### config.mk
export PLATFORM = asap7
export DESIGN_NAME = fetch_buffer_flat
export DESIGN_NICKNAME = d
export VERILOG_FILES = /design/src/rtl/pipeline_pkg.sv /design/src/rtl/fetch_buffer_if.sv /design/src/rtl/fetch_buffer_mem.sv /design/src/rtl/fetch_buffer.sv /design/src/flat_wrapper.sv
export SDC_FILE = /design/constraint.sdc
export NUM_CORES = 1
export LEC_CHECK = 0
export BUFFER_PORTS_ARGS = -buffer_cell BUFx3_ASAP7_75t_R
export CAP_MARGIN = 20
export CORE_MARGIN = 1
export CORE_UTILIZATION = 50
export CORNER = TC
export DETAILED_ROUTE_END_ITERATION = 10
export PLACE_DENSITY = 0.8
export SETUP_SLACK_MARGIN = 2.0
export SYNTH_ARGS = -nofsm -noshare
export SYNTH_HDL_FRONTEND = slang
export SYNTH_HIERARCHICAL = 1
export SYNTH_MINIMUM_KEEP_SIZE = 0
export SYNTH_SLANG_ARGS = --single-unit
### constraint.sdc
# times in ps, capacitances in fF
create_clock -name CLK -period 1160 [get_ports CLK]
set_clock_uncertainty 5 [all_clocks]
set_input_delay 116 -clock CLK [delete_from_list [all_inputs] [get_ports CLK]]
set_output_delay 116 -clock CLK [all_outputs]
set_load 3 [all_outputs]
### src/rtl/pipeline_pkg.sv
// Shared pipeline types for the IF, fetch_buffer and ID stages.
// Contents: INSTR_W, NOP_INSTR, fetch_entry_t {instr, pc}, NOP_ENTRY.
// No logic; types and constants only.
package pipeline_pkg;

    localparam int INSTR_W = 32;

    // All-zero word is the NOP encoding presented to decode when idle.
    localparam logic [INSTR_W-1:0] NOP_INSTR = 32'h0000_0000;

    typedef struct packed {
        logic [INSTR_W-1:0] instr;
        logic [INSTR_W-1:0] pc;
    } fetch_entry_t;

    localparam fetch_entry_t NOP_ENTRY = '{instr: NOP_INSTR, pc: '0};

endpackage

### src/rtl/fetch_buffer_if.sv
// Fetch-to-decode handshake bundle for fetch_buffer.
// Ports: in_* (fetch side, in_ready back-pressure), flush, out_* (decode side), count.
// slave modport = the buffer; master modport = fetch/decode environment.
interface fetch_buffer_if #(
    parameter int DATA_W = 32,
    parameter int DEPTH  = 4
) ();
    localparam int CW = $clog2(DEPTH) + 1;

    logic [DATA_W-1:0] in_instruction;
    logic [DATA_W-1:0] in_pc;
    logic              in_valid;
    logic              in_ready;
    logic              flush;
    logic [DATA_W-1:0] out_instruction;
    logic [DATA_W-1:0] out_pc;
    logic              out_valid;
    logic              out_ready;
    logic [CW-1:0]     count;

    modport slave (
        input  in_instruction, in_pc, in_valid, flush, out_ready,
        output in_ready, out_instruction, out_pc, out_valid, count
    );

    modport master (
        output in_instruction, in_pc, in_valid, flush, out_ready,
        input  in_ready, out_instruction, out_pc, out_valid, count
    );
endinterface

### src/rtl/fetch_buffer_mem.sv
// Entry storage for fetch_buffer: DEPTH x fetch_entry_t registers.
// Ports: i_clk/i_rst, write port (i_we, i_waddr, i_wdata), read port (i_raddr -> o_rdata).
// Synchronous write, combinational read; async reset clears all entries.
module fetch_buffer_mem
    import pipeline_pkg::*;
#(
    parameter  int DEPTH = 4,
    localparam int AW    = $clog2(DEPTH)
) (
    input  logic         i_clk,
    input  logic         i_rst,
    input  logic         i_we,
    input  logic [AW-1:0] i_waddr,
    input  fetch_entry_t i_wdata,
    input  logic [AW-1:0] i_raddr,
    output fetch_entry_t o_rdata
);

    fetch_entry_t r_mem [DEPTH];

    always_ff @(posedge i_clk or posedge i_rst) begin
        if (i_rst) begin
            for (int i = 0; i < DEPTH; i++) begin
                r_mem[i] <= NOP_ENTRY;
            end
        end else if (i_we) begin
            r_mem[i_waddr] <= i_wdata;
        end
    end

    assign o_rdata = r_mem[i_raddr];

endmodule

### src/rtl/fetch_buffer.sv
// Instruction queue between fetch and decode; flush discards all entries.
// Ports: CLK, RST (async active-high), bus (fetch_buffer_if.slave).
// Optional macro FETCH_BUF_BYPASS_EN: empty-buffer same-cycle bypass to decode.
module fetch_buffer
    import pipeline_pkg::*;
#(
    parameter int DEPTH  = 4,
    parameter int DATA_W = INSTR_W
) (
    input  logic            CLK,
    input  logic            RST,
    fetch_buffer_if.slave   bus
);

    localparam int AW = $clog2(DEPTH);
    localparam int CW = AW + 1;

    logic [AW-1:0] r_wr_ptr;
    logic [AW-1:0] r_rd_ptr;
    logic [CW-1:0] r_count;

    logic         w_full;
    logic         w_empty;
    logic         w_bypass;
    logic         w_in_ready;
    logic         w_out_valid;
    logic         w_push;
    logic         w_pop;
    fetch_entry_t w_wdata;
    fetch_entry_t w_rdata;
    fetch_entry_t w_head;

    assign w_full  = (r_count == CW'(DEPTH));
    assign w_empty = (r_count == '0);
    assign w_wdata = '{instr: bus.in_instruction, pc: bus.in_pc};

`ifdef FETCH_BUF_BYPASS_EN
    // Empty buffer: hand the incoming word straight to decode this cycle.
    assign w_bypass = w_empty && bus.in_valid && !bus.flush && !RST;
`else
    assign w_bypass = 1'b0;
`endif

    // A pop while full does not free a slot for this cycle's push.
    assign w_in_ready  = RST || (!w_full && !bus.flush);
    assign w_out_valid = !RST && ((!w_empty && !bus.flush) || w_bypass);

    // A bypassed word that decode takes is never written.
    assign w_push = bus.in_valid && w_in_ready && !RST && !(w_bypass && bus.out_ready);
    assign w_pop  = w_out_valid && bus.out_ready && !w_bypass;

    always_comb begin
        w_head = NOP_ENTRY;
        if (w_bypass) begin
            w_head = w_wdata;
        end else if (w_out_valid) begin
            w_head = w_rdata;
        end
    end

    always_ff @(posedge CLK or posedge RST) begin
        if (RST) begin
            r_wr_ptr <= '0;
            r_rd_ptr <= '0;
            r_count  <= '0;
        end else if (bus.flush) begin
            r_wr_ptr <= '0;
            r_rd_ptr <= '0;
            r_count  <= '0;
        end else begin
            if (w_push) begin
                r_wr_ptr <= r_wr_ptr + 1'b1;
            end
            if (w_pop) begin
                r_rd_ptr <= r_rd_ptr + 1'b1;
            end
            r_count <= r_count + CW'(w_push) - CW'(w_pop);
        end
    end

    fetch_buffer_mem #(.DEPTH(DEPTH)) u_mem (
        .i_clk   (CLK),
        .i_rst   (RST),
        .i_we    (w_push),
        .i_waddr (r_wr_ptr),
        .i_wdata (w_wdata),
        .i_raddr (r_rd_ptr),
        .o_rdata (w_rdata)
    );

    assign bus.in_ready        = w_in_ready;
    assign bus.out_valid       = w_out_valid;
    assign bus.out_instruction = w_head.instr;
    assign bus.out_pc          = w_head.pc;
    assign bus.count           = r_count;

endmodule

### src/flat_wrapper.sv
// flat-port wrapper written by rule: the top's interface ports become plain ports
module fetch_buffer_flat import pipeline_pkg::*;
#(
    parameter int DEPTH  = 4,
    parameter int DATA_W = INSTR_W
)
  (CLK, RST, bus_in_instruction, bus_in_pc, bus_in_valid, bus_flush, bus_out_ready, bus_in_ready, bus_out_instruction, bus_out_pc, bus_out_valid, bus_count);
  fetch_buffer_if #(.DATA_W(DATA_W), .DEPTH(DEPTH)) bus_i ();
  input  logic CLK;
  input  logic RST;
  input wire logic [$bits(bus_i.in_instruction)-1:0] bus_in_instruction;
  input wire logic [$bits(bus_i.in_pc)-1:0] bus_in_pc;
  input wire logic [$bits(bus_i.in_valid)-1:0] bus_in_valid;
  input wire logic [$bits(bus_i.flush)-1:0] bus_flush;
  input wire logic [$bits(bus_i.out_ready)-1:0] bus_out_ready;
  output wire logic [$bits(bus_i.in_ready)-1:0] bus_in_ready;
  output wire logic [$bits(bus_i.out_instruction)-1:0] bus_out_instruction;
  output wire logic [$bits(bus_i.out_pc)-1:0] bus_out_pc;
  output wire logic [$bits(bus_i.out_valid)-1:0] bus_out_valid;
  output wire logic [$bits(bus_i.count)-1:0] bus_count;
  assign bus_i.in_instruction = bus_in_instruction;
  assign bus_i.in_pc = bus_in_pc;
  assign bus_i.in_valid = bus_in_valid;
  assign bus_i.flush = bus_flush;
  assign bus_i.out_ready = bus_out_ready;
  assign bus_in_ready = bus_i.in_ready;
  assign bus_out_instruction = bus_i.out_instruction;
  assign bus_out_pc = bus_i.out_pc;
  assign bus_out_valid = bus_i.out_valid;
  assign bus_count = bus_i.count;
  fetch_buffer #(.DEPTH(DEPTH), .DATA_W(DATA_W)) u_core (.CLK(CLK), .RST(RST), .bus(bus_i));
endmodule
==> results.json, run 1 <==
{
  "leakage_nw": 186,
  "crit_fanout": 74,
  "hold_viol_final": 0,
  "dr_wl_m3_mm": 2.37,
  "status": "completed",
  "end_kind": "output pin",
  "n_fill_cell": 2181,
  "period_minus_slack_ps": 652,
  "critPathLaunchType": "flop",
  "io_buffers": 137,
  "timing.fmax_mhz": 1530,
  "rsz0062_at_grt": "no",
  "clk_latency_ps": 93,
  "top_layer_used": "M5",
  "placementRows": 76,
  "mostFrequentLayoutCells": "DFFASRHQNx1, TIEHIx1, OA21x2, INVx1, NAND2x1",
  "maxSlewViolCount": 0,
  "seq_power_share_pct": 44.1,
  "cts_root_buf": "BUFx4",
  "grt_usage_pct": 11.1,
  "drc": 0,
  "synth_ff_type": "DFFASRHQNx1",
  "dp_cells": 1972,
  "first_pass_iters": 4,
  "htreeDepth": 2,
  "min_path_type": "in -> reg",
  "cts_setup_buffers": 0,
  "worstSetupPathType": "reg -> out",
  "dr.first_iter.drc_count": 391,
  "grt_start_max_net_pins": 126,
  "p_per_area_nw_per_um2": 3600,
  "holdCritStartpoint": "bus_flush",
  "stdcell_count": 2027,
  "required_ps": 1039,
  "route.m4.wl_um": 589,
  "hold-path-endpoint": "u_core/bus.count[1]$_DFF_PP0_",
  "nets": 1926,
  "routed_wl_mm": 4.79,
  "place_congestion": 0.542,
  "max_cap_violations": 0,
  "setup_viol": 0,
  "cts.sinks": 263,
  "tightest_slew_ps": 292,
  "synth_cells": 1551,
  "drt-m2-wl_mm": 1.69,
  "p_comb_share_pct": 31.0,
  "cts_inserted_buffers": 34,
  "reg2reg_depth": 7,
  "die-area_um2": 519,
  "wl_per_cell_um": 2.36,
  "hold_buffers": 0,
  "seq_area_frac_synth_pct": 46.2,
  "syn_avg_cell_area_um2": 0.139,
  "yosysUniqueCellTypes": 28,
  "vias_per_cell": 7.70,
  "reg2reg_setup_slack_ps": 605,
  "intPower_mw": 0.610,
  "drive_above_1_share_pct": 31.9,
  "setup_tns_ps": 0,
  "worst_r2r_endpoint": "u_core/u_mem/r_mem[48]$_DFFE_PP0P_",
  "dp_hpwl_mm": 2.76,
  "io_pins": 138,
  "cts_tree": "done",
  "num_antenna_cells": 0,
  "syn_area_um2": 216,
  "pwr-share-clk_pct": 25.0,
  "swShare_pct": 28.9,
  "cts_resized": 0,
  "clk_path_buf_depth": 3,
  "die_h_um": 22.8,
  "grt_pass1_wl_mm": 7.46,
  "ys_warn_count": 34,
  "start_util_pct": 50.7,
  "power.switching_mw": 0.248,
  "synth_seq_cells": 263,
  "cts.clk_slew.worst_paths_ps": 15,
  "whs_path_depth": 2,
  "critPathArrivalTime_ps": 531,
  "ant_nets": 0,
  "grt_pass1_vias": 14028,
  "grt_overflow": 0,
  "reg2reg_from": "u_core/bus.count[1]$_DFF_PP0_",
  "vias": 15608,
  "max-vdd-ir-drop_uv": 1160,
  "slew-limit-headroom_pct": 8.63,
  "post-route-period-util_pct": 56.2,
  "area_growth_pct": 10.7,
  "async_reset_ff_share_pct": 100,
  "core_region_area_um2": 426,
  "die_w_um": 22.8
}
==> synthesized netlist by cell type (2+ instances only) <==
library cell / n / area (um2)
DFFASRHQNx1: 263 / 99.7
OA21x2: 258 / 26.3
INVx1: 208 / 9.10
NAND2x1: 195 / 17.1
BUFx2: 81 / 5.90
AND3x1: 68 / 5.95
OR3x1: 67 / 5.86
AOI21x1: 66 / 7.70
OA211x2: 65 / 7.58
AND4x1: 64 / 6.53
OR4x1: 64 / 6.53
AO21x2: 48 / 4.90
BUFx3: 35 / 3.06
AO21x1: 18 / 1.57
BUFx4f: 13 / 1.52
BUFx12f: 12 / 3.15
BUFx6f: 7 / 1.02
NOR2x1: 3 / 0.262
XNOR2x2: 3 / 0.481
AND2x2: 2 / 0.175
NAND3x1: 2 / 0.321
TIEHIx1: 2 / 0.0875
XNOR2x1: 2 / 0.350
==> area by class of cell <==
| cell class | count | area, um2 | share of cell area [%] |
|---|---|---|---|
| repair buffers | 156 | 13.9 | 5.81 |
| well taps | 152 | 4.43 | 1.86 |
| clock buffers | 53 | 7.58 | 3.17 |
| clock inverters | 2 | 0.146 | 0.0611 |
| inverters | 209 | 9.36 | 3.92 |
| tie cells | 263 | 11.5 | 4.82 |
| multi-input cells | 929 | 92.2 | 38.6 |
| flip-flops and latches | 263 | 99.7 | 41.8 |
==> power by group through the flow <==
| stage | Sequential [mW] | Clock [mW] | Combinational, mW |
|---|---|---|---|
| floorplan | 0.385 | 0 | 0.225 |
| global placement | 0.383 | 0 | 0.260 |
| detailed placement | 0.384 | 0 | 0.263 |
| CTS | 0.379 | 0.216 | 0.265 |
| global route | 0.382 | 0.226 | 0.279 |
| finish | 0.378 | 0.215 | 0.266 |
==> worst max-delay path by stage <==
stage,start,end,slack [ps],cells past startpoint
after floorplan,RST,u_core/u_mem/r_mem[0]$_DFFE_PP0P_,333,1
after global placement,RST,u_core/u_mem/r_mem[50]$_DFFE_PP0P_,621,7
after detailed placement,RST,u_core/bus.count[2]$_DFF_PP0_,619,10
after CTS,u_core/r_rd_ptr[1]$_DFFE_PP0P_,bus_out_instruction[18],522,7
after global routing,u_core/r_rd_ptr[1]$_DFFE_PP0P_,bus_out_instruction[29],481,7
final,u_core/r_rd_ptr[1]$_DFFE_PP0P_,bus_out_instruction[18],508,7
==> metal layers <==
| layer | GRT usage, % | up-vias |
|---|---|---|
| M2 | 27.3 | 8740 |
| M7 | 0 | - |
| M1 | - | 5566 |
| M3 | 22.4 | 1172 |
| M5 | 2.27 | 0 |
| M6 | 0 | 0 |
| M4 | 2.51 | 130 |
==> kinds of logic (layout without fill, tap and decap cells) <==
kind of cell             Yosys count  after routing  synth area share, %
AND/OR/NAND/NOR                  468            468                 20.0
AO/OA/AOI/OAI                    455            455                 22.3
buffers and inverters            357            420                 11.0
flip-flops                       263            263                 46.2
XOR/XNOR                           5              5                0.385
other                              2            263               0.0405
adder cells (fa/ha/maj)            1              1               0.0946
==> critical path, cell delays in order, from the launching register on <==
cell and delay, ps:
DFFASRHQNx1 77, INVx4 63, BUFx3 95, NAND2x1 18, OA211x2 45, AO21x2 27, AND3x1 18, BUFx3 23
==> sequential cells by signal, summed over array words and instances (netlist names) <==
| register | cells |
|---|---|
| u_core/u_mem/r_mem | 256 |
| u_core/bus.count | 3 |
| u_core/r_wr_ptr | 2 |
| u_core/r_rd_ptr | 2 |
==> per-stage QoR <==
step | power [mW] | util (%) | setup WS, ps | hold WS (ps) | area (um2)
finish | 0.859 | 56.1 | 508 | 32.9 | 239
global route | 0.886 | 56.1 | 481 | 25.2 | 239
CTS | 0.859 | 56.1 | 522 | 27.8 | 239
detailed placement | 0.648 | 54.3 | 619 | 55.2 | 231
global placement | 0.644 | 54.3 | 621 | 54.7 | 231
floorplan | 0.610 | - | 333 | 53.4 | 227
No activity file was read; power rests on OpenSTA's default activity.
==> inputs of run 2 (changes only) <==
ABC_AREA = 1   (was unset)
clock period = 650 ps   (was 1160 ps; I/O delays follow)
==> results.json, run 2 <==
{
  "drc": 0,
  "holdWs_ps": 3.72,
  "pre_cts_slack_ps": 180,
  "largest_reg_flops": 256,
  "post-route-period-util_pct": 77.8,
  "p_per_area_nw_per_um2": 5090,
  "dp_hpwl_mm": 3.17,
  "dr.first_iter.drc_count": 268,
  "synth_seq_cells": 263,
  "setup_tns_ps": 0,
  "syn_avg_cell_area_um2": 0.138,
  "num_antenna_cells": 0,
  "fin_util_pct": 55.1,
  "async_reset_ff_share_pct": 100,
  "clk_path_buf_depth": 3,
  "synth_adder_area_share_pct": 0.0763,
  "worstSetupPathType": "reg -> out",
  "critPathArrivalTime_ps": 436,
  "synth.top_cells.by_count": "OAI21x1, INVx1, NOR2x1",
  "violations": "slew limit",
  "die_h_um": 25.1,
  "period_minus_slack_ps": 506,
  "synth_comb_area_leader": "simple AND/OR/NAND/NOR gates",
  "io_buffers": 137,
  "critPathMostFrequentCell": "NOR2x1",
  "grt_start_max_net_pins": 128,
  "required_ps": 580,
  "drive_above_1_share_pct": 16.7,
  "rsz0062_at_grt": "no",
  "crit_fanout": 127,
  "cts_resized": 0,
  "status": "finished, violations left",
  "min_path_type": "in -> reg",
  "cts_tree": "done",
  "routed_wl_mm": 5.22,
  "seq_area_frac_synth_pct": 37.3,
  "clk_latency_ps": 87,
  "timing.fmax_mhz": 1980,
  "area_growth_pct": 9.07,
  "hold_viol_final": 0,
  "yosys.area.top_type": "DFFASRHQNx1",
  "timing.final.ws_setup_ps": 144,
  "cts.sinks": 263,
  "cts_inserted_buffers": 16,
  "synth_cells": 1939,
  "yosysUniqueCellTypes": 30,
  "worst_path_max_delay_cell": "DFFASRHQNx1",
  "grt_usage_pct": 10.0,
  "pwr-share-clk_pct": 24.8,
  "cts.clk_slew.worst_paths_ps": 18,
  "first_pass_iters": 4,
  "cts_setup_buffers": 0,
  "synth_top_area_share_pct": 37.3,
  "slowest_delay_ps": 66,
  "placementRows": 85,
  "setup_viol": 0,
  "critPathLaunchType": "flop",
  "start_util_pct": 50.5,
  "synth_ff_type": "DFFASRHQNx1",
  "place_congestion": 0.546,
  "power_mw": 1.48,
  "path_cells": "INVx4, BUFx10, OAI21x1, NOR2x1, NOR2x1, AND2x2, BUFx3",
  "p_comb_share_pct": 34.4,
  "synthTopCellsByArea": "DFFASRHQNx1, OAI21x1, NOR2x1",
  "path_delay_family": "buffers and inverters",
  "regMostFlops": "u_core/u_mem/r_mem",
  "wl_per_cell_um": 2.11,
  "leakage_nw": 207,
  "htreeDepth": 1,
  "nets": 2364,
  "layout_commonest_cell": "OAI21x1",
  "slew-limit-headroom_pct": -3.35,
  "grt_overflow": 0,
  "yosys.area_share.simple_pct": 27.0,
  "mostFrequentLayoutCells": "OAI21x1, INVx1, NOR2x1, DFFASRHQNx1, TIEHIx1",
  "cp.buffers_inverters": 3,
  "ant_nets": 0,
  "synth-xor-area-share_pct": 0.185,
  "grt_pass1_vias": 16446,
  "yosysMostFrequentCell": "OAI21x1",
  "ys_warn_count": 34,
  "power.switching_mw": 0.580,
  "swShare_pct": 39.1,
  "max_cap_violations": 0,
  "tightest_slew_ps": 331,
  "die_w_um": 25.1,
  "vias": 17384,
  "vias_per_cell": 7.03,
  "io_pins": 138,
  "hold_buffers": 56,
  "end_kind": "output pin",
  "grt_pass1_wl_mm": 8.42,
  "maxSlewViolCount": 19,
  "syn_area_um2": 267,
  "max-vdd-ir-drop_uv": 2230,
  "intPower_mw": 0.904,
  "core_region_area_um2": 529,
  "seq_power_share_pct": 40.8,
  "cts_root_buf": "BUFx8",
  "die-area_um2": 631,
  "synth_compound_area_share_pct": 22.6
}
-- run 2: layout make-up --
cell class                      count  area, um2
Fill cell                        2631        238
Multi-Input combinational cell   1187        133
Sequential cell                   263       99.7
Timing Repair Buffer              225       20.5
Inverter                          338       15.3
Tie cell                          263       11.5
Clock buffer                       23       5.95
Tap cell                          170       4.96
Clock inverter                      5      0.408
-- run 2: per-stage QoR --
step                std cells  cell area, um2
floorplan                2200             279
global placement         2386             281
detailed placement       2386             281
CTS                      2470             291
global route             2474             292
finish                   2474             292
-- run 2: logic make-up (layout without fill, tap and decap cells) --
| kind of cell | count (synthesis) | in the layout |
|---|---|---|
| AOI/OAI and AO/OA | 520 | 520 |
| xor gates and xnor gates | 3 | 3 |
| adders and majority gates | 1 | 1 |
| buffers and inverters | 487 | 591 |
| DFF | 263 | 263 |
| other | 2 | 263 |
| and+or+nand+nor | 663 | 663 |
-- run 2: worst reg2reg max path, stage delays in order, from the launching register on --
cell	delay, ps
DFFASRHQNx1	77
INVx4	62
INVx11	74
OR2x2	151
BUFx10	72
OAI21x1	33
-- run 2: worst paths after layout --
kind / depth (start not counted) / from / endpoint / slack (ps)
max: 7 / u_core/r_rd_ptr[0]$_DFFE_PP0P_ / bus_out_instruction[23] / 144
max in group asynchronous: 5 / RST / u_core/u_mem/r_mem[123]$_DFFE_PP0P_ / 363
min: 3 / bus_in_pc[2] / u_core/u_mem/r_mem[66]$_DFFE_PP0P_ / 4
min reg2reg: 3 / u_core/u_mem/r_mem[155]$_DFFE_PP0P_ / u_core/u_mem/r_mem[155]$_DFFE_PP0P_ / 64
min in group asynchronous: 3 / RST / u_core/r_wr_ptr[0]$_DFFE_PP0P_ / 8
max reg2reg: 5 / u_core/r_wr_ptr[1]$_DFFE_PP0P_ / u_core/u_mem/r_mem[31]$_DFFE_PP0P_ / 150
-- run 2: power groups by stage --
stage | clock, mW | combinational (mW) | sequential, mW
3_5_place_dp | 0 | 0.504 | 0.614
6_report | 0.368 | 0.510 | 0.605
3_3_place_gp | 0 | 0.495 | 0.612
5_1_grt | 0.384 | 0.543 | 0.612
4_1_cts | 0.372 | 0.511 | 0.606
2_1_floorplan | 0 | 0.451 | 0.606
-- run 2: metal layers --
layer | GRT usage (%) | up-vias | routed length [um]
M1 | - | 6412 | -
M2 | 23.6 | 9939 | 1900
M3 | 21.8 | 924 | 2750
M4 | 1.50 | 109 | 466
M5 | 1.56 | 0 | 105
M6 | 0 | 0 | 0
M7 | 0 | - | 0
==> inputs of run 3 (changes only) <==
ABC_AREA = 0   (was 1)
PLACE_DENSITY = 0.83   (was 0.8)
clock period = 450 ps   (was 650 ps; I/O delays follow)
==> results.json, run 3 (synthesis gave the netlist of run 1 again) <==
{
  "drc": 0,
  "die_w_um": 22.8,
  "routed_wl_mm": 4.97,
  "io_pins": 138,
  "num_antenna_cells": 0,
  "critPathLaunchType": "flop",
  "hold_viol_final": 0,
  "final_area_um2": 257,
  "rsz0062_at_grt": "yes",
  "cts_root_buf": "BUFx4",
  "power_mw": 2.31,
  "grt_overflow": 0,
  "io_buffers": 137,
  "reg2reg_setup_slack_ps": 27,
  "cts_tree": "done",
  "die-area_um2": 519,
  "grt_start_max_net_pins": 85,
  "htreeDepth": 1,
  "cts.sinks": 263,
  "leakage_nw": 213,
  "grt_pass1_wl_mm": 7.76,
  "regMostFlops": "u_core/u_mem/r_mem",
  "drive_above_1_share_pct": 39.2,
  "die_h_um": 22.8,
  "cts_inserted_buffers": 31,
  "ant_nets": 0,
  "grt_usage_pct": 11.4,
  "first_pass_iters": 4,
  "max-vdd-ir-drop_uv": 3340,
  "max_cap_violations": 0,
  "place_congestion": 0.555,
  "grt_pass1_vias": 15093,
  "reg2reg_depth": 7,
  "placementRows": 76,
  "holdWs_ps": 9.40,
  "period_minus_slack_ps": 440,
  "end_kind": "output pin",
  "worstSetupPathType": "reg -> out",
  "required_ps": 400,
  "min_path_type": "in -> reg",
  "wl_per_cell_um": 2.21,
  "post-route-period-util_pct": 97.8,
  "whs_path_depth": 5,
  "clk_path_buf_depth": 3,
  "largest_reg_flops": 256,
  "setup_tns_ps": 0,
  "dpl_cell_area_um2": 233,
  "core_region_area_um2": 426,
  "nets": 2142,
  "stdcell_count": 2249,
  "critPathArrivalTime_ps": 390,
  "tightest_slew_ps": 255,
  "vias": 16842,
  "vias_per_cell": 7.49,
  "start_util_pct": 50.7,
  "mostFrequentLayoutCells": "DFFASRHQNx1, TIEHIx1, OA21x2, BUFx2, INVx1",
  "timing.fmax_mhz": 2270,
  "slew-limit-headroom_pct": 20.4,
  "crit_fanout": 42,
  "setup_viol": 0,
  "dr.first_iter.drc_count": 442,
  "dp_hpwl_mm": 2.90,
  "cts.clk_slew.worst_paths_ps": 17,
  "p_per_area_nw_per_um2": 8990,
  "area_growth_pct": 19.3,
  "status": "completed",
  "clk_latency_ps": 106,
  "dp_cells": 1986,
  "maxSlewViolCount": 0
}
[run 3: cell count changes in the layout (fill, tap and decap cells not counted), sizes merged, moves of 65 or more]
cell	before	now
NAND3	129	2
OR3	0	67
OAI21	514	0
NOR2	330	4
INV	343	210
AOI21	1	66
BUF	248	432
OA21	2	258
AND3	1	68
OA211	0	65
[run 3: worst max-delay path, cell delays in order, from the launching register on]
cell and delay (ps):
DFFASRHQNx1 72, INVx4 30, BUFx10 39, NAND2x1 15
OA211x2 38, AO21x2 26, AND3x1 16, BUFx3 21
[run 3: layout make-up]
| class | instances | area [um2] |
|---|---|---|
| inverters | 209 | 9.42 |
| repair buffers | 375 | 31.2 |
| multi-input cells | 929 | 92.2 |
| well taps | 152 | 4.43 |
| fillers | 2075 | 168 |
| tie cells | 263 | 11.5 |
| clock inverters | 1 | 0.0729 |
| clock buffers | 57 | 8.89 |
| flip-flops and latches | 263 | 99.7 |
[run 3: path summary, 6_finish.rpt]
path | start | to
setup / recovery | u_core/r_rd_ptr[1]$_DFFE_PP0P_ | bus_out_pc[15]
hold / removal | bus_in_instruction[17] | u_core/u_mem/r_mem[49]$_DFFE_PP0P_
setup reg to reg | u_core/bus.count[1]$_DFF_PP0_ | u_core/u_mem/r_mem[32]$_DFFE_PP0P_
hold reg to reg | u_core/u_mem/r_mem[68]$_DFFE_PP0P_ | u_core/u_mem/r_mem[68]$_DFFE_PP0P_
max in group asynchronous | RST | u_core/u_mem/r_mem[54]$_DFFE_PP0P_
min in group asynchronous | RST | u_core/u_mem/r_mem[5]$_DFFE_PP0P_
[run 3: timing repair]
item | in CTS | in global routing
gates cloned | 0 | 1
gates resized for setup | 4 | 10
endpoints found under the setup margin | 55 | 64
hold buffers | 200 | 1
endpoints found under the hold margin | 350 | 1
setup buffers | 1 | 2
[run 3: stage by stage]
step	worst slack (ps)	util (%)
after floorplan	55.0	-
after global placement	86.8	54.7
after detailed placement	86.9	54.7
after CTS	4.38	60.3
after global routing	0.935	60.5
final	9.83	60.5
[run 3: metal layers]
layer | track usage [%] | up-vias | wire (um)
M1 | - | 6004 | -
M2 | 27.3 | 9274 | 1640
M3 | 24.0 | 1408 | 2500
M4 | 2.45 | 156 | 708
M5 | 2.04 | 0 | 126
M6 | 0 | 0 | 0
M7 | 0 | - | 0
[run 3: power by group]
part | internal [mW] | total, mW | switching, mW | leakage, nW
sequential | 0.905 | 0.974 | 0.0694 | 50.8
combinational | 0.379 | 0.718 | 0.340 | 150
clock | 0.370 | 0.622 | 0.251 | 11.9
total | 1.65 | 2.31 | 0.660 | 213
